File: config.mk
export PLATFORM = asap7
export DESIGN_NAME = note_sequencer
export DESIGN_NICKNAME = d
export VERILOG_FILES = /design/src/rtl/note_sequencer_pkg.sv /design/src/rtl/note_sequencer_melody_rom.sv /design/src/rtl/note_sequencer.sv
export SDC_FILE = /design/constraint.sdc
export NUM_CORES = 1
export LEC_CHECK = 0
export ABC_AREA = 1
export ABC_CLOCK_PERIOD_IN_PS = 330
export BUFFER_PORTS_ARGS = -buffer_cell BUFx2_ASAP7_75t_R
export CORE_UTILIZATION = 35
export CORNER = BC
export DETAILED_ROUTE_END_ITERATION = 16
export GPL_ROUTABILITY_DRIVEN = 0
export SYNTH_ARGS = -nofsm -noshare
export SYNTH_HDL_FRONTEND = slang
export SYNTH_HIERARCHICAL = 1
export SYNTH_MINIMUM_KEEP_SIZE = 0
export SYNTH_SLANG_ARGS = --single-unit
File: constraint.sdc
# times in ps, capacitances in fF
create_clock -name clk -period 330 [get_ports clk]
set_input_delay 16.5 -clock clk [delete_from_list [all_inputs] [get_ports clk]]
set_output_delay 16.5 -clock clk [all_outputs]
set_load 2 [all_outputs]
File: src/rtl/note_sequencer_pkg.sv
// Shared types and constants for the melody note sequencer: FSM state,
// tone-clkgen pitch values, note durations in fs samples, and the default tune.
package note_sequencer_pkg;

    typedef enum logic [1:0] {
        IDLE = 2'd0,
        LOAD = 2'd1,
        PLAY = 2'd2,
        DONE = 2'd3
    } seq_state_t;

    localparam int PKG_PITCH_W   = 9;
    localparam int PKG_DUR_W     = 13;
    localparam int PKG_NUM_NOTES = 20;
    localparam int PKG_ENTRY_W   = PKG_PITCH_W + PKG_DUR_W;

    // Tone-clkgen maxval per note; 0 means rest
    localparam logic [PKG_PITCH_W-1:0] P_A     = 9'd177;
    localparam logic [PKG_PITCH_W-1:0] P_DHIGH = 9'd133;
    localparam logic [PKG_PITCH_W-1:0] P_C     = 9'd149;
    localparam logic [PKG_PITCH_W-1:0] P_B     = 9'd158;
    localparam logic [PKG_PITCH_W-1:0] P_G     = 9'd199;
    localparam logic [PKG_PITCH_W-1:0] P_FIS   = 9'd211;
    localparam logic [PKG_PITCH_W-1:0] P_E     = 9'd237;
    localparam logic [PKG_PITCH_W-1:0] P_D     = 9'd266;

    // Note lengths in 8 kHz samples; 0 marks end of melody
    localparam logic [PKG_DUR_W-1:0] D_EIGHTH        = 13'd2000;
    localparam logic [PKG_DUR_W-1:0] D_QUARTER       = 13'd4000;
    localparam logic [PKG_DUR_W-1:0] D_DOTTED_QUARTER = 13'd6000;
    localparam logic [PKG_DUR_W-1:0] D_HALF          = 13'd8000;

    function automatic logic [PKG_ENTRY_W-1:0] mk_note(input logic [PKG_PITCH_W-1:0] pitch,
                                                       input logic [PKG_DUR_W-1:0] dur);
        return {pitch, dur};
    endfunction

    // Entry i occupies bits [i*22 +: 22] as {pitch, duration}; listed from entry 19 down to 0
    localparam logic [PKG_NUM_NOTES*PKG_ENTRY_W-1:0] DEFAULT_MELODY = {
        mk_note(P_G,     D_HALF),
        mk_note(P_E,     D_EIGHTH),
        mk_note(P_FIS,   D_EIGHTH),
        mk_note(P_G,     D_QUARTER),
        mk_note(P_A,     D_QUARTER),
        mk_note(P_B,     D_EIGHTH),
        mk_note(P_C,     D_EIGHTH),
        mk_note(P_DHIGH, D_QUARTER),
        mk_note(P_D,     D_HALF),
        mk_note(P_E,     D_QUARTER),
        mk_note(P_FIS,   D_QUARTER),
        mk_note(P_G,     D_QUARTER),
        mk_note(P_A,     D_QUARTER),
        mk_note(P_B,     D_QUARTER),
        mk_note(P_C,     D_EIGHTH),
        mk_note(P_B,     D_DOTTED_QUARTER),
        mk_note(P_A,     D_EIGHTH),
        mk_note(P_G,     D_EIGHTH),
        mk_note(P_G,     D_QUARTER),
        mk_note(P_D,     D_QUARTER)
    };

endpackage

File: src/rtl/note_sequencer_melody_rom.sv
// Constant melody table lookup: note index in, {pitch, duration} out.
module melody_rom
    import note_sequencer_pkg::*;
#(
    parameter int PITCH_BITWIDTH = 9,
    parameter int DUR_BITWIDTH   = 13,
    parameter int IDX_BITWIDTH   = 5,
    parameter int NUM_NOTES      = 20,
    parameter logic [NUM_NOTES*(PITCH_BITWIDTH+DUR_BITWIDTH)-1:0] MELODY = DEFAULT_MELODY
) (
    input  logic [IDX_BITWIDTH-1:0]   i_idx,
    output logic [PITCH_BITWIDTH-1:0] o_pitch,
    output logic [DUR_BITWIDTH-1:0]   o_dur
);

    localparam int ENTRY_W = PITCH_BITWIDTH + DUR_BITWIDTH;
    localparam logic [IDX_BITWIDTH-1:0] LAST_IDX = IDX_BITWIDTH'(NUM_NOTES - 1);

    // Indices past the table read as an end marker so playback cannot run off the end
    always_comb begin
        o_pitch = '0;
        o_dur   = '0;
        if (i_idx <= LAST_IDX) begin
            {o_pitch, o_dur} = MELODY[int'(i_idx)*ENTRY_W +: ENTRY_W];
        end
    end

endmodule

File: src/rtl/note_sequencer.sv
// Melody sequencer: walks the note table, drives the downstream tone clkgen's
// maxval, and gates the tone with a short articulation gap at each note end.
module note_sequencer
    import note_sequencer_pkg::*;
#(
    parameter int PITCH_BITWIDTH = 9,
    parameter int DUR_BITWIDTH   = 13,
    parameter int IDX_BITWIDTH   = 5,
    parameter int NUM_NOTES      = 20,
    parameter int GAP_SAMPLES    = 200,
    parameter logic [NUM_NOTES*(PITCH_BITWIDTH+DUR_BITWIDTH)-1:0] MELODY = DEFAULT_MELODY
) (
    input  logic                      clk,
    input  logic                      reset,
    input  logic                      fs_tick,
    input  logic                      start,
    input  logic                      stop,
    input  logic                      loop_en,
    output logic [PITCH_BITWIDTH-1:0] pitch_o,
    output logic                      note_on,
    output logic                      note_strobe,
    output logic                      busy,
    output logic                      done,
    output logic [IDX_BITWIDTH-1:0]   note_idx
);

    localparam logic [IDX_BITWIDTH-1:0] LAST_IDX = IDX_BITWIDTH'(NUM_NOTES - 1);
    localparam logic [DUR_BITWIDTH-1:0] GAP      = DUR_BITWIDTH'(GAP_SAMPLES);
    localparam logic [DUR_BITWIDTH-1:0] GAP2     = DUR_BITWIDTH'(2 * GAP_SAMPLES);

    seq_state_t                r_state;
    seq_state_t                w_state_nx;
    logic [IDX_BITWIDTH-1:0]   r_idx;
    logic [IDX_BITWIDTH-1:0]   w_idx_nx;
    logic [PITCH_BITWIDTH-1:0] r_pitch;
    logic [DUR_BITWIDTH-1:0]   r_dur;
    logic [DUR_BITWIDTH-1:0]   r_cnt;
    logic                      r_strobe;
    logic                      w_load;
    logic                      w_cnt_inc;
    logic [PITCH_BITWIDTH-1:0] w_rom_pitch;
    logic [DUR_BITWIDTH-1:0]   w_rom_dur;
    logic [DUR_BITWIDTH-1:0]   w_on_limit;

    melody_rom #(
        .PITCH_BITWIDTH (PITCH_BITWIDTH),
        .DUR_BITWIDTH   (DUR_BITWIDTH),
        .IDX_BITWIDTH   (IDX_BITWIDTH),
        .NUM_NOTES      (NUM_NOTES),
        .MELODY         (MELODY)
    ) u_rom (
        .i_idx   (r_idx),
        .o_pitch (w_rom_pitch),
        .o_dur   (w_rom_dur)
    );

    // Short notes get no gap so they are not swallowed entirely by silence
    assign w_on_limit = (r_dur > GAP2) ? (r_dur - GAP) : r_dur;

    // FSM state register
    always_ff @(posedge clk or posedge reset) begin
        if (reset) begin
            r_state <= IDLE;
        end else begin
            r_state <= w_state_nx;
        end
    end

    // Next state, index/counter controls and outputs; stop overrides all non-IDLE activity
    always_comb begin
        w_state_nx  = r_state;
        w_idx_nx    = r_idx;
        w_load      = 1'b0;
        w_cnt_inc   = 1'b0;
        busy        = (r_state != IDLE);
        done        = (r_state == DONE);
        note_on     = (r_state == PLAY) && (r_pitch != '0) && (r_cnt < w_on_limit);
        note_strobe = r_strobe;
        pitch_o     = r_pitch;
        note_idx    = r_idx;

        case (r_state)
            IDLE: begin
                if (start && !stop) begin
                    w_state_nx = LOAD;
                    w_idx_nx   = '0;
                end
            end
            LOAD: begin
                if (w_rom_dur == '0) begin
                    // End marker; a marker at entry 0 always finishes to avoid a silent spin
                    if (loop_en && (r_idx != '0)) begin
                        w_idx_nx   = '0;
                        w_state_nx = LOAD;
                    end else begin
                        w_state_nx = DONE;
                    end
                end else begin
                    w_load     = 1'b1;
                    w_state_nx = PLAY;
                end
            end
            PLAY: begin
                if (fs_tick) begin
                    if (r_cnt == (r_dur - 1'b1)) begin
                        if (r_idx < LAST_IDX) begin
                            w_idx_nx   = r_idx + 1'b1;
                            w_state_nx = LOAD;
                        end else if (loop_en) begin
                            w_idx_nx   = '0;
                            w_state_nx = LOAD;
                        end else begin
                            w_state_nx = DONE;
                        end
                    end else begin
                        w_cnt_inc = 1'b1;
                    end
                end
            end
            DONE: begin
                w_state_nx = IDLE;
            end
            default: begin
                w_state_nx = IDLE;
            end
        endcase

        if (stop && (r_state != IDLE)) begin
            w_state_nx = IDLE;
            w_idx_nx   = r_idx;
            w_load     = 1'b0;
            w_cnt_inc  = 1'b0;
        end
    end

    // Note index, current note registers, sample counter and load strobe
    always_ff @(posedge clk or posedge reset) begin
        if (reset) begin
            r_idx    <= '0;
            r_pitch  <= '0;
            r_dur    <= '0;
            r_cnt    <= '0;
            r_strobe <= 1'b0;
        end else begin
            r_idx    <= w_idx_nx;
            r_strobe <= w_load;
            if (w_load) begin
                r_pitch <= w_rom_pitch;
                r_dur   <= w_rom_dur;
                r_cnt   <= '0;
            end else if (w_cnt_inc) begin
                r_cnt <= r_cnt + 1'b1;
            end
        end
    end

endmodule

After elaboration in Yosys (flattened, before gate mapping)
Index checks and enable logic that the tools add are counted.
Cells by class
  $add $sub $neg: 4
  multipliers: 1
  order comparisons: 4
  equal/unequal tests: 13
  shift operators: 1
  multiplexer cells: 29
  bitwise operators: 1
  reductions and logical operators: 15
Operators with widths (number)
  $shiftx 440x32->22 const A: 1
  $mux 13: 4
  $mux 5: 7
  $mux 2: 8
  $pmux 5 s3: 1
  $add 13x1->13 const B: 1
  $eq 13x13->1: 1
  $gt 13x9->1 const B: 1
  $logic_not 13->1: 1
  $lt 13x13->1: 1
  $sub 13x1->13 const B: 1
  $sub 13x8->13 const B: 1
  $mul 5x4->9 const B: 1
  $mux 9: 1
  $reduce_bool 9->1: 1
  $ne 2x2->1 const B: 4
  $pmux 2 s4: 1
  $reduce_and 8->1: 1
  $mux 1: 7
  $ne 3x2->1 const B: 2
  $add 5x1->5 const B: 1
  $le 5x5->1 const B: 1
  $logic_and 1x1->1: 5
  $lt 5x5->1 const B: 1
  other kinds (12): 14
Storage, ports and cells
  bits in registers: 43
  input port bits: 6
  output and inout bits: 18
  word-level logic and storage cells: 74

Depth between registers and ports, before layout
Gate-level depths: netlist of the first run.
  word-level depth: 8
  mapped depth: 18

Cells and area by module
Netlist of the first run, hierarchy kept.
By module, submodules not included
  note_sequencer: times used 1, cells an instance 452, area an instance 57.883 µm², seq. area each 16.300 µm²
  melody_rom: times used 1, cells an instance 93, area an instance 9.448 µm², seq. area each 0.000 µm²

Least setup slack after synthesis of the first run
OpenSTA, ideal clock, no wires.
  path kind: reg2reg
  start point: reg r_idx[2], in the netlist note_idx[2]
  end point: reg r_dur[11]
  setup time: 14.8 ps
  data arrival time: 316.4 ps
  required time: 315.2 ps
  path slack: -1.1 ps
  stages on the path, launching flop included: 18
  path through: DFFASRHQNx1 > INVx1 > BUFx6f > NOR2x2 > NAND2x1 > INVx2 > NAND2x1 > OAI21x1 > NOR2x1 > AND3x1 > AND2x2 > INVx1 > OAI21x1 > NOR2x1 > BUFx2 > BUFx2 > NOR2x1 > AO21x1
Between the ends
  cells in the longest elaborated chain, start to end: 7
RTL lines
  start: declaration: line note_sequencer.sv:33  | logic [IDX_BITWIDTH-1:0] r_idx;
  start signal: assignment: line note_sequencer.sv:145  | r_idx <= w_idx_nx;
  $mul 5x4->9: line note_sequencer_melody_rom.sv:24  | {o_pitch, o_dur} = MELODY[int'(i_idx)*ENTRY_W +: ENTRY_W];
  $shiftx 440x32->22: line note_sequencer_melody_rom.sv:24
  $mux 13 *: line note_sequencer_melody_rom.sv:23  | if (i_idx <= LAST_IDX) begin
  via w_rom_dur[6]: line note_sequencer.sv:42  | logic [DUR_BITWIDTH-1:0] w_rom_dur;
  $logic_not 13->1 *: line note_sequencer.sv:90  | if (w_rom_dur == '0) begin
  $mux 1 *: line note_sequencer.sv:90
  $mux 1 *: line note_sequencer.sv:82  | case (r_state)
  $mux 1 *: line note_sequencer.sv:128  | if (stop && (r_state != IDLE)) begin
  end signal: assignment: line note_sequencer.sv:149  | r_dur <= w_rom_dur;
  end: declaration: line note_sequencer.sv:36  | logic [DUR_BITWIDTH-1:0] r_dur;
The timed path passes the listed nets; every way through them passes the cells marked *.
A chain may end at the register's enable or synchronous reset.

Worst setup path after layout of the first run
  start point: reg r_dur[5]
  end point: out note_on
Between the ends
  cells in the longest elaborated chain, start to end: 4
RTL lines
  $sub 13x8->13 / $gt 13x9->1 (equally long branches): line note_sequencer.sv:58  | assign w_on_limit = (r_dur > GAP2) ? (r_dur - GAP) : r_dur;
  $mux 13 *: line note_sequencer.sv:58
  $lt 13x13->1 *: line note_sequencer.sv:77  | note_on = (r_state == PLAY) && (r_pitch != '0) && (r_cnt < w_on_limit);
  $logic_and 1x1->1 *: line note_sequencer.sv:77
  end: declaration: line note_sequencer.sv:20  | output logic note_on,
Mark *: on every way between the ends. The rest lies on a longest branch, timed or not.

==> results of run 1 <==
cell type report:
cell class	count	area, um2	area share [%]
inverter	75	3.57	4.69
timing repair buffer	68	6.05	7.95
clock buffer	6	0.583	0.766
tie	47	2.06	2.70
multi-input combinational	395	44.5	58.5
clock inverter	1	0.0729	0.0957
sequential	43	16.3	21.4
tap	102	2.97	3.91
what timing repair did:
item | in CTS | in global routing
resized for setup | 0 | 6
pin swaps | 3 | 6
hold buffers | 1 | 0
endpoints found under the setup margin | 16 | 32
endpoints found under the hold margin | 2 | 0
setup buffers | 13 | 10
per-layer routing:
metal	vias up	routed length [um]	part of all wire (%)	GRT usage, %
M1	1832	-	-	-
M2	2519	485	39	13.5
M3	160	672	54	14.0
M4	20	63	5.1	1.12
M5	0	26	2.1	1.35
M6	0	0	0	0
M7	-	0	0	0
metrics by stage:
stage / hold WS (ps) / cells / setup slack, ps / total power, mW / cell area [um2]
after floorplan: 20.7 / 590 / 4.70 / 1.50 / 69.3
after global placement: 42.1 / 706 / 5.75 / 1.62 / 73.1
after detailed placement: 43.2 / 706 / -0.788 / 1.63 / 73.1
after CTS: 1.69 / 727 / 0.252 / 1.78 / 75.1
after global routing: 3.13 / 737 / 0.0587 / 1.88 / 76.2
final: 2.46 / 737 / 11.4 / 1.81 / 76.2
Yosys cell counts (all sizes together), types with 2 or more instances:
cell type	n	area, um2
DFFASRHQN	43	16.3
NOR2	72	6.82
AO21	34	2.97
AND3	11	1.08
XNOR2	8	1.28
AND4	2	0.204
OAI21	45	5.25
AND2	20	1.81
NAND3	19	3.18
XOR2	36	5.83
OR2	2	0.175
AOI21	33	3.85
INV	75	3.53
NAND2	89	8.95
OA21	7	0.714
BUF	30	3.00
OR4	5	0.510
MAJ	2	0.262
OAI22	2	0.292
NOR3	3	0.612
OR3	2	0.175
flip-flops by register name (all words and copies together) (netlist names):
| register | cells |
|---|---|
| note_strobe | 1 |
| pitch_o | 9 |
| r_cnt | 13 |
| note_idx | 5 |
| r_dur | 13 |
| r_state | 2 |
worst max-delay path, stage by stage (launching register included):
cell,delay (ps)
DFFASRHQNx1,60
AND2x2,26
NAND3x2,13
INVx2,9
NAND2x2,17
NAND2x2,13
BUFx6f,18
AOI21x1,10
OAI21x1,12
NAND2x1,13
NOR2x1,15
NAND3x1,13
NAND2x1,11
AOI21x1,12
BUFx3,15
cell families after synthesis:
group,count (synthesis),share of synthesized area (%)
simple gates,226,35.1
compound gates,123,19.9
buf+inv,105,9.70
xor+xnor,44,10.6
flops,43,24.2
fa+ha+maj,2,0.390
other cells,2,0.130
power breakdown:
group,internal [mW],switching (mW)
Sequential,0.254,0.0730
Combinational,0.622,0.754
Clock,0.0420,0.0645
Total,0.918,0.891
path summary, 6_finish.rpt:
kind,endpoint,startpoint,cells past startpoint
worst min-delay path,r_cnt[0],fs_tick,4
max in group asynchronous,r_cnt[5],reset,3
worst max register to register,r_cnt[8],note_idx[3],15
min in group asynchronous,r_state[0],reset,2
worst min register to register,r_cnt[2],r_cnt[2],1
worst max-delay path,note_on,r_dur[5],14
==> qor.log, run 1 <==
[synthesis] synthesized area 67.3 um2
[routing] average routed wire per standard cell 1.69 um
[routing] total wirelength of the detailed-routed design 1.25 mm
[min_path] Tightest Hold Check Type primary input to flop
[cts] maximum clock insertion buffer count 2
[sta] Hold Violations, Final 0
[synthesis] Synth Flop Type DFFASRHQNx1
[floorplanning] # IOs 24
[synthesis] synthesis warning total 33
[critical_path] crit-path max FO 6
[global_routing] vias in the first global route 4271
[routing] Initial DRT Pass Iterations 3
[place] HPWL after DPL 997 um
[cells_and_area] post-layout utilization of the core 40.0%
[sta] Clock Skew 3.83 ps
[global_routing] overall overflow remaining after global route 0
[floorplanning] num rows 51
[sta] setup repair after global routing missed its margin false
[synthesis] sequential area share after synthesis 24.2%
[synthesis] Unique masters post-synth 40
[floorplanning] core region area 190 um2
[critical_path] Req. time, crit path 314 ps
[routing] number of remaining DRC errors 0
[outcome] run status finished clean
[cells_and_area] fraction of layout instances using a drive strength above 1 30.4%
[cts] later-pin clock latency in the skew report 44 ps
[cts] Num Clock Sinks 43
[cells_and_area] net total in the final layout 641
[power] Power Dens Cells 23800 nW/um2
[sta] final-report max-slew violation count 0
[routing] initial detailed-routing violation count 82
[cells_and_area] Fillers 974
[global_routing] largest net degree at the start of global routing 47
[cts] CTS tree built
[sta] actual transition at the worst max-transition pin 177 ps
[cells_and_area] leading cell type in the layout, fill and taps excluded NAND2x1
[global_routing] first-pass GRT wire length 2.03 mm
[sta] relative slew slack 44.8%
[routing] Via Count 4531
[synthesis] FF+latch count, synth 43
[critical_path] worst-case register-to-register setup slack 16 ps
[cts] number of H-tree levels 2
[critical_path] WS Path Type flop to primary output
[floorplanning] overall die area 252 um2
[cts] number of clock buffers inserted by TritonCTS 5
[routing] count of nets left with antenna violations after detail routing 0
[floorplanning] horizontal die dimension 15.9 um
[synthesis] Post-Synthesis Mean Instance Area 0.124 um2
[floorplanning] vertical die dimension 15.9 um
[cts] Reg clk slew, reported paths 21 ps
[critical_path] arrival time reported for the critical path endpoint 302 ps
[sta] total setup violations reported at the end of the flow 0
[global_routing] global-route usage over all layers 6.23%
[cells_and_area] most used cells in the layout excluding fill and tap cells NAND2x1 (69), NOR2x1 (63), INVx1 (61)
[critical_path] crit path launch type flop
[cells_and_area] area added between synthesis and finish 13.1%
[power] peak ir drop on the vdd network 4.51 mV
[routing] Vias per Instance 6.15
[synthesis] Synth Instances 545
[cells_and_area] final antenna diode count 0
[power] Lkg Pwr 45.7 nW
[flow_run] # Max-Cap Violations 0
[sta] setup TNS 0 ps
[critical_path] CP Capture Type primary output
[synthesis] asr flop ratio synth 100%
[sta] maximum frequency from static timing analysis 3.14 GHz
[floorplanning] effective utilization at floorplan 35.4%
[place] Port Buffers 23
[cts] clk root buf BUFx4
[sta] share of the clock period used by the worst path after layout 96.6%
[sta] final critical delay including setup and external delays 319 ps
(Power assumes the default switching activity.)
==> run 2, diff against run 1 <==
Settings changed: CORE_MARGIN set to 1.5.
==> qor.log, run 2 (same netlist as run 1, synthesis figures left out) <==
[power] internal power contribution 951 uW [+3.6%]
[critical_path] crit-path max FO 6 [unchanged]
[global_routing] vias in the first global route 4240 [-0.73%]
[critical_path] crit-path max cell delay 50 ps [-9 ps]
[floorplanning] overall die area 285 um2 [+13%]
[sta] Hold Violations, Final 0 [unchanged]
[critical_path] cells along the critical path BUFx3 > NAND2x2 > NAND2x1 > NAND2x1 > NAND2x2 > BUFx3 > AOI21x1 > XNOR2x2 > XOR2x2 > NOR2x1 > NAND3x1 > NAND2x1 > AOI21x1 > BUFx2
[cells_and_area] fraction of layout instances using a drive strength above 1 31.2% [+0.76 points]
[global_routing] first-pass GRT wire length 2.01 mm [-1.1%]
[critical_path] CP Capture Type primary output
[power] combinational share of power 75.4% [-0.6 points]
[routing] Via Count 4559 [+0.62%]
[sta] Clock Skew 3.30 ps [-0.523 ps]
[routing] initial detailed-routing violation count 88 [+7.3%]
[place] Port Buffers 23 [unchanged]
[cts] maximum clock insertion buffer count 2 [unchanged]
[critical_path] worst-case register-to-register setup slack 14 ps [-2 ps]
[routing] total wirelength of the detailed-routed design 1.25 mm [about the same]
[cts] later-pin clock latency in the skew report 44 ps [about the same]
[floorplanning] horizontal die dimension 16.9 um [+6.3%]
[cells_and_area] area added between synthesis and finish 13.6%
[critical_path] Max stage delay cell, worst path DFFASRHQNx1
[global_routing] overall overflow remaining after global route 0 [unchanged]
[cells_and_area] final antenna diode count 0 [unchanged]
[cts] CTS tree built
[routing] average routed wire per standard cell 1.68 um [-0.75%]
[sta] smallest hold slack 4.16 ps [+1.70 ps]
[floorplanning] num rows 50 [-2.0%]
[sta] final critical delay including setup and external delays 319 ps [+0.771 ps]
[floorplanning] # IOs 24 [unchanged]
[power] switch share 48.6% [-0.71 points]
[power] portion of total power attributed to sequential cells 17.4% [-0.7 points]
[critical_path] cell with the most instances on the worst path NAND2x1
[floorplanning] effective utilization at floorplan 36.1% [+0.71 points]
[cells_and_area] net total in the final layout 647 [+0.94%]
[cts] number of clock buffers inserted by TritonCTS 5 [unchanged]
[sta] share of the clock period used by the worst path after layout 96.8% [+0.23 points]
[sta] maximum frequency from static timing analysis 3.13 GHz [-0.24%]
[cts] Reg clk slew, reported paths 21 ps [about the same]
[place] HPWL after DPL 998 um [+0.11%]
[outcome] run status finished clean
[sta] final-report max-slew violation count 0 [unchanged]
[cts] Num Clock Sinks 43 [unchanged]
[critical_path] crit path launch type flop
[critical_path] arrival time reported for the critical path endpoint 303 ps [about the same]
[cells_and_area] post-layout utilization of the core 41.0% [+0.99 points]
[global_routing] global-route usage over all layers 5.37% [-0.86 points]
[sta] relative slew slack 55.9% [+11 points]
[cts] clk root buf BUFx4
[cells_and_area] most used cells in the layout excluding fill and tap cells NAND2x1 (69), NOR2x1 (62), INVx1 (61)
[cells_and_area] leading cell type in the layout, fill and taps excluded NAND2x1
[sta] actual transition at the worst max-transition pin 141 ps [-35.5 ps]
[min_path] Tightest Hold Check Type primary input to async pin
[global_routing] largest net degree at the start of global routing 39 [-17%]
[critical_path] WS Path Type flop to primary output
[routing] Vias per Instance 6.14 [about the same]
[power] Power Dens Cells 24200 nW/um2 [+1.7%]
[routing] number of remaining DRC errors 0 [unchanged]
[power] Clock power frac 7.2% [+1.3 points]
[cells_and_area] post-route cell area 76.5 um2 [+0.46%]
[flow_run] # Max-Cap Violations 0 [unchanged]
[floorplanning] core region area 187 um2 [-2.0%]
[place] cell area after placement 73.0 um2 [-0.24%]
[floorplanning] vertical die dimension 16.9 um [+6.3%]
[routing] Initial DRT Pass Iterations 2 [-1]
[routing] count of nets left with antenna violations after detail routing 0 [unchanged]
[sta] setup TNS 0 ps [unchanged]
[power] Lkg Pwr 45.8 nW [+0.28%]
[critical_path] Req. time, crit path 314 ps [about the same]
[power] peak ir drop on the vdd network 4.25 mV [-5.7%]
[sta] setup repair after global routing missed its margin true
[power] net switching power of the design 897 uW [+0.67%]
[sta] total setup violations reported at the end of the flow 0 [unchanged]
[cts] number of H-tree levels 2 [unchanged]
-- run 2: cell types whose count changed in the layout (fill, tap and decap cells not counted), sizes merged --
cell and delta:
BUF +7
-- run 2: final cells by class --
type	count	area, um2
inverters	75	3.57
repair buffers	74	6.28
tie cells	47	2.06
clock buffers	7	0.816
flip-flops and latches	43	16.3
well taps	100	2.92
fillers	957	110
clock inverters	1	0.0875
multi-input cells	395	44.5
-- run 2: what timing repair did --
| item | CTS | global route |
|---|---|---|
| gates resized for setup | 1 | 3 |
| setup buffers | 11 | 15 |
| setup endpoints to repair | 1 | 5 |
| pin swaps | 2 | 4 |
| endpoints found under the hold margin | 2 | 0 |
| hold buffers | 2 | 0 |
-- run 2: final timing paths --
| kind | from | to | depth (start not counted) |
|---|---|---|---|
| max in group asynchronous | reset | pitch_o[5] | 3 |
| min in group clk | stop | r_state[1] | 4 |
| max reg2reg | note_idx[3] | note_idx[0] | 16 |
| max | r_dur[5] | note_on | 14 |
| min | reset | r_state[1] | 2 |
| min reg2reg | r_cnt[2] | r_cnt[2] | 1 |
-- run 2: per-stage QoR --
step	setup slack (ps)	total power, mW	std cells
6_report	10.6	1.85	742
5_1_grt	-1.42	1.92	742
4_1_cts	0.929	1.80	727
3_5_place_dp	14.7	1.63	706
3_3_place_gp	19.3	1.62	706
2_1_floorplan	4.70	1.50	590
-- run 2: routing by layer --
metal	wire (um)	global-route usage (%)	up-vias
M1	-	-	1845
M2	518	12.4	2568
M3	652	11.4	126
M4	54	0.993	20
M5	20	1.05	0
M6	0	0	0
M7	0	0	-
-- run 2: power groups by stage --
stage / clock network, mW / logic [mW] / registers, mW
5_1_grt: 0.139 / 1.45 / 0.326
2_1_floorplan: 0 / 1.18 / 0.320
6_report: 0.132 / 1.39 / 0.322
3_5_place_dp: 0 / 1.28 / 0.351
4_1_cts: 0.134 / 1.34 / 0.330
3_3_place_gp: 0 / 1.27 / 0.349
-- run 2: critical path: cells and delay by family (launching register included) --
| family | cells | cell delay, ps |
|---|---|---|
| simple gates | 7 | 81 |
| buf+inv | 3 | 55 |
| xor+xnor | 2 | 51 |
| flops | 1 | 50 |
| compound gates | 2 | 19 |
==> run 3, diff against run 2 <==
Settings changed: SYNTH_HIERARCHICAL 1 to not set, SYNTH_MINIMUM_KEEP_SIZE 0 to not set.
==> qor.log, run 3 <==
[cts] number of clock buffers inserted by TritonCTS 5 [unchanged]
[critical_path] Req. time, crit path 314 ps [about the same]
[sta] setup TNS 0 ps [unchanged]
[power] Power Dens Cells 16000 nW/um2 [-34%]
[cells_and_area] post-layout utilization of the core 39.4% [-1.6 points]
[min_path] Tightest Hold Check Type primary input to flop
[cts] CTS tree built
[cts] maximum clock insertion buffer count 2 [unchanged]
[flow_run] # Max-Cap Violations 0 [unchanged]
[sta] final-report max-slew violation count 0 [unchanged]
[critical_path] crit-path max FO 7 [+1]
[power] Lkg Pwr 27.6 nW [-40%]
[cells_and_area] final antenna diode count 0 [unchanged]
[critical_path] arrival time reported for the critical path endpoint 273 ps [-30 ps]
[critical_path] worst-case register-to-register setup slack 46 ps [+32 ps]
[cts] Num Clock Sinks 37 [-14%]
[place] Port Buffers 23 [unchanged]
[floorplanning] # IOs 24 [unchanged]
[routing] Via Count 3050 [-33%]
[synthesis] count leader, synth INVx1
[cells_and_area] Fillers 659 [-31%]
[synthesis] Synth Flop Type DFFASRHQNx1
[synthesis] Unique masters post-synth 31 [-23%]
[synthesis] Synth Instances 361 [-34%]
[global_routing] largest net degree at the start of global routing 38 [-2.6%]
[sta] actual transition at the worst max-transition pin 236 ps [+94.6 ps]
[sta] share of the clock period used by the worst path after layout 87.7% [-9.1 points]
[critical_path] critical register-to-register path endpoint r_cnt[4]
[critical_path] Critical R2R Launch r_dur[4]
[cells_and_area] net total in the final layout 414 [-36%]
[critical_path] R2R depth 11 [-5]
[critical_path] crit path launch type flop
[cts] number of H-tree levels 2 [unchanged]
[floorplanning] effective utilization at floorplan 35.6% [-0.51 points]
[cells_and_area] fraction of layout instances using a drive strength above 1 22.7% [-8.4 points]
[routing] total wirelength of the detailed-routed design 842 um [-32%]
[cells_and_area] area added between synthesis and finish 10.8%
[routing] average routed wire per standard cell 1.71 um [+1.7%]
[routing] Vias per Instance 6.19 [+0.69%]
[place] cell area after placement 50.0 um2 [-31%]
[sta] maximum frequency from static timing analysis 3.46 GHz [+10%]
[synthesis] cell types with the highest counts after synthesis INVx1 (45), NAND2x1 (43), DFFASRHQNx1 (37), NOR2x1 (37), OAI21x1 (33)
[critical_path] Max stage delay cell, worst path DFFASRHQNx1
[synthesis] top cells by area, synth DFFASRHQNx1 (30%), OAI21x1 (8.3%), NAND2x1 (8.1%), NOR2x1 (7.0%), XOR2x2 (6.9%)
[floorplanning] overall die area 210 um2 [-26%]
[global_routing] first-pass GRT wire length 1.40 mm [-31%]
[critical_path] WS Path Type flop to primary output
[routing] Initial DRT Pass Iterations 2 [unchanged]
[sta] total setup violations reported at the end of the flow 0 [unchanged]
[synthesis] synthesis warning total 1 [-97%]
[sta] Clock Skew 2.36 ps [-0.946 ps]
[critical_path] kind of cell adding the most delay to the critical path flip-flops
[cells_and_area] leading cell type in the layout, fill and taps excluded INVx1
[cells_and_area] most used cells in the layout excluding fill and tap cells INVx1 (45), NAND2x1 (43), NOR2x1 (37), DFFASRHQNx1 (37), TIEHIx1 (37)
[floorplanning] vertical die dimension 14.5 um [-14%]
[cts] clk root buf BUFx4
[critical_path] Critical Path Start r_dur[4]
[cells_and_area] largest reg by FF count r_cnt
[routing] detailed-routing wirelength on M2 345 um [-33%]
[global_routing] overall overflow remaining after global route 0 [unchanged]
[critical_path] crit-path max cell delay 68 ps [+18 ps]
[outcome] run status finished clean
[critical_path] depth of the critical timing path with buffers and inverters included 10 [-4]
[synthesis] FF+latch count, synth 37 [-14%]
[synthesis] fraction of post-synthesis cell area in the top cell type by area 30.4% [+6.2 points]
[place] cell count after placement 484 [-31%]
[floorplanning] core region area 130 um2 [-30%]
[critical_path] end of the critical path note_on
[routing] DR WL M4 46 um [-15%]
[global_routing] vias in the first global route 2858 [-33%]
[synthesis] dominant cell type by area after synthesis DFFASRHQNx1
[cts] Post-CTS Repair Setup Buffers 0 [-11]
[global_routing] global-route usage over all layers 5.01% [-0.36 points]
[synthesis] Post-Synthesis Mean Instance Area 0.128 um2 [+3.5%]
[routing] initial detailed-routing violation count 39 [-56%]
[sta] relative slew slack 26.3% [-30 points]
[sta] Hold Violations, Final 0 [unchanged]
[sta] setup repair after global routing missed its margin false
[routing] total M3 wirelength after detailed routing 433 um [-34%]
[synthesis] synthesized area 46.2 um2 [-31%]
[cts] Reg clk slew, reported paths 18 ps [-3 ps]
[cells_and_area] max FFs per register 13
[sta] final critical delay including setup and external delays 289 ps [-30.0 ps]
[floorplanning] num rows 42 [-16%]
[cells_and_area] filler-free cell count of the finished design 493 [-34%]
[routing] count of nets left with antenna violations after detail routing 0 [unchanged]
[power] peak ir drop on the vdd network 4.09 mV [-3.7%]
[critical_path] CP Capture Type primary output
[floorplanning] horizontal die dimension 14.5 um [-14%]
[routing] highest metal layer with signal wires M5
[critical_path] worst path buffer plus inverter count 2 [-1]
[place] HPWL after DPL 666 um [-33%]
[synthesis] asr flop ratio synth 100% [unchanged]
[cells_and_area] post-route cell area 51.2 um2 [-33%]
[cts] later-pin clock latency in the skew report 42 ps [-2 ps]
[synthesis] sequential area share after synthesis 30.4% [+6.2 points]
[critical_path] cells along the critical path AOI21x1 > NAND2x1 > AND2x2 > INVx1 > AO21x1 > XOR2x2 > NAND3x1 > OAI21x1 > NOR2x1 > BUFx2
[routing] number of remaining DRC errors 0 [unchanged]
run 3: cell types whose count changed after synthesis, sizes merged, moves of 5 or more:
cell | before | now
AOI21 | 33 | 12
NAND2 | 89 | 46
BUF | 30 | 23
OAI21 | 45 | 33
INV | 75 | 45
XOR2 | 36 | 20
DFFASRHQN | 43 | 37
OA21 | 7 | 13
XNOR2 | 8 | 3
AO21 | 34 | 27
NOR2 | 72 | 40
AND2 | 20 | 15
run 3: per-stage QoR:
step / worst slack, ps / power (mW) / hold WS (ps)
global placement: 58.7 / 0.683 / 38.2
CTS: 38.4 / 0.825 / 2.12
finish: 40.6 / 0.819 / 2.52
detailed placement: 52.5 / 0.685 / 38.8
floorplan: 94.6 / 0.644 / 20.7
global route: 29.0 / 0.854 / 2.29
run 3: tightest hold or removal path: cells and delay by family:
kind	cells	cell delay [ps]
simple gates	2	18
compound gates	1	13
buf+inv	1	10
run 3: logic make-up after synthesis:
| family | after synthesis | synth area share, % |
|---|---|---|
| and+or+nand+nor | 135 | 29.8 |
| AOI/OAI and AO/OA | 97 | 22.9 |
| buffers and inverters | 68 | 8.84 |
| DFF | 37 | 30.4 |
| xor gates and xnor gates | 23 | 7.99 |
| other | 1 | 0.0947 |
run 3: cell type report:
type	instances	area, um2	area share (%)
multi-input combinational	255	28.0	54.8
clock inverter	1	0.0875	0.171
inverter	45	1.97	3.85
tap	84	2.45	4.79
tie	37	1.62	3.16
clock buffer	7	0.977	1.91
timing repair buffer	27	2.01	3.93
sequential	37	14.0	27.4
run 3: layer usage:
metal / vias to the layer above / GRT usage [%]
M1: 1221 / -
M2: 1708 / 11.4
M3: 99 / 10.4
M4: 22 / 1.26
M5: 0 / 1.19
M6: 0 / 0
M7: - / 0
run 3: worst min path at each step:
stage	startpoint	end	slack (ps)	depth (start not counted)
global route	loop_en	r_state[1]	2	4
finish	loop_en	r_state[1]	3	4
detailed placement	r_cnt[2]	r_cnt[2]	39	1
floorplan	stop	r_state[1]	21	2
CTS	loop_en	r_state[1]	2	4
global placement	r_cnt[2]	r_cnt[2]	38	1
run 3: what timing repair did:
action	CTS	global route
gates resized for setup	0	0
setup endpoints to repair	0	0
hold buffers	1	0
hold endpoints to repair	1	0
run 3: power breakdown:
| group | internal (mW) | total (mW) | switching (mW) |
|---|---|---|---|
| clock network | 0.0789 | 0.140 | 0.0615 |
| registers | 0.175 | 0.229 | 0.0542 |
| logic | 0.187 | 0.450 | 0.263 |
| total | 0.441 | 0.819 | 0.378 |
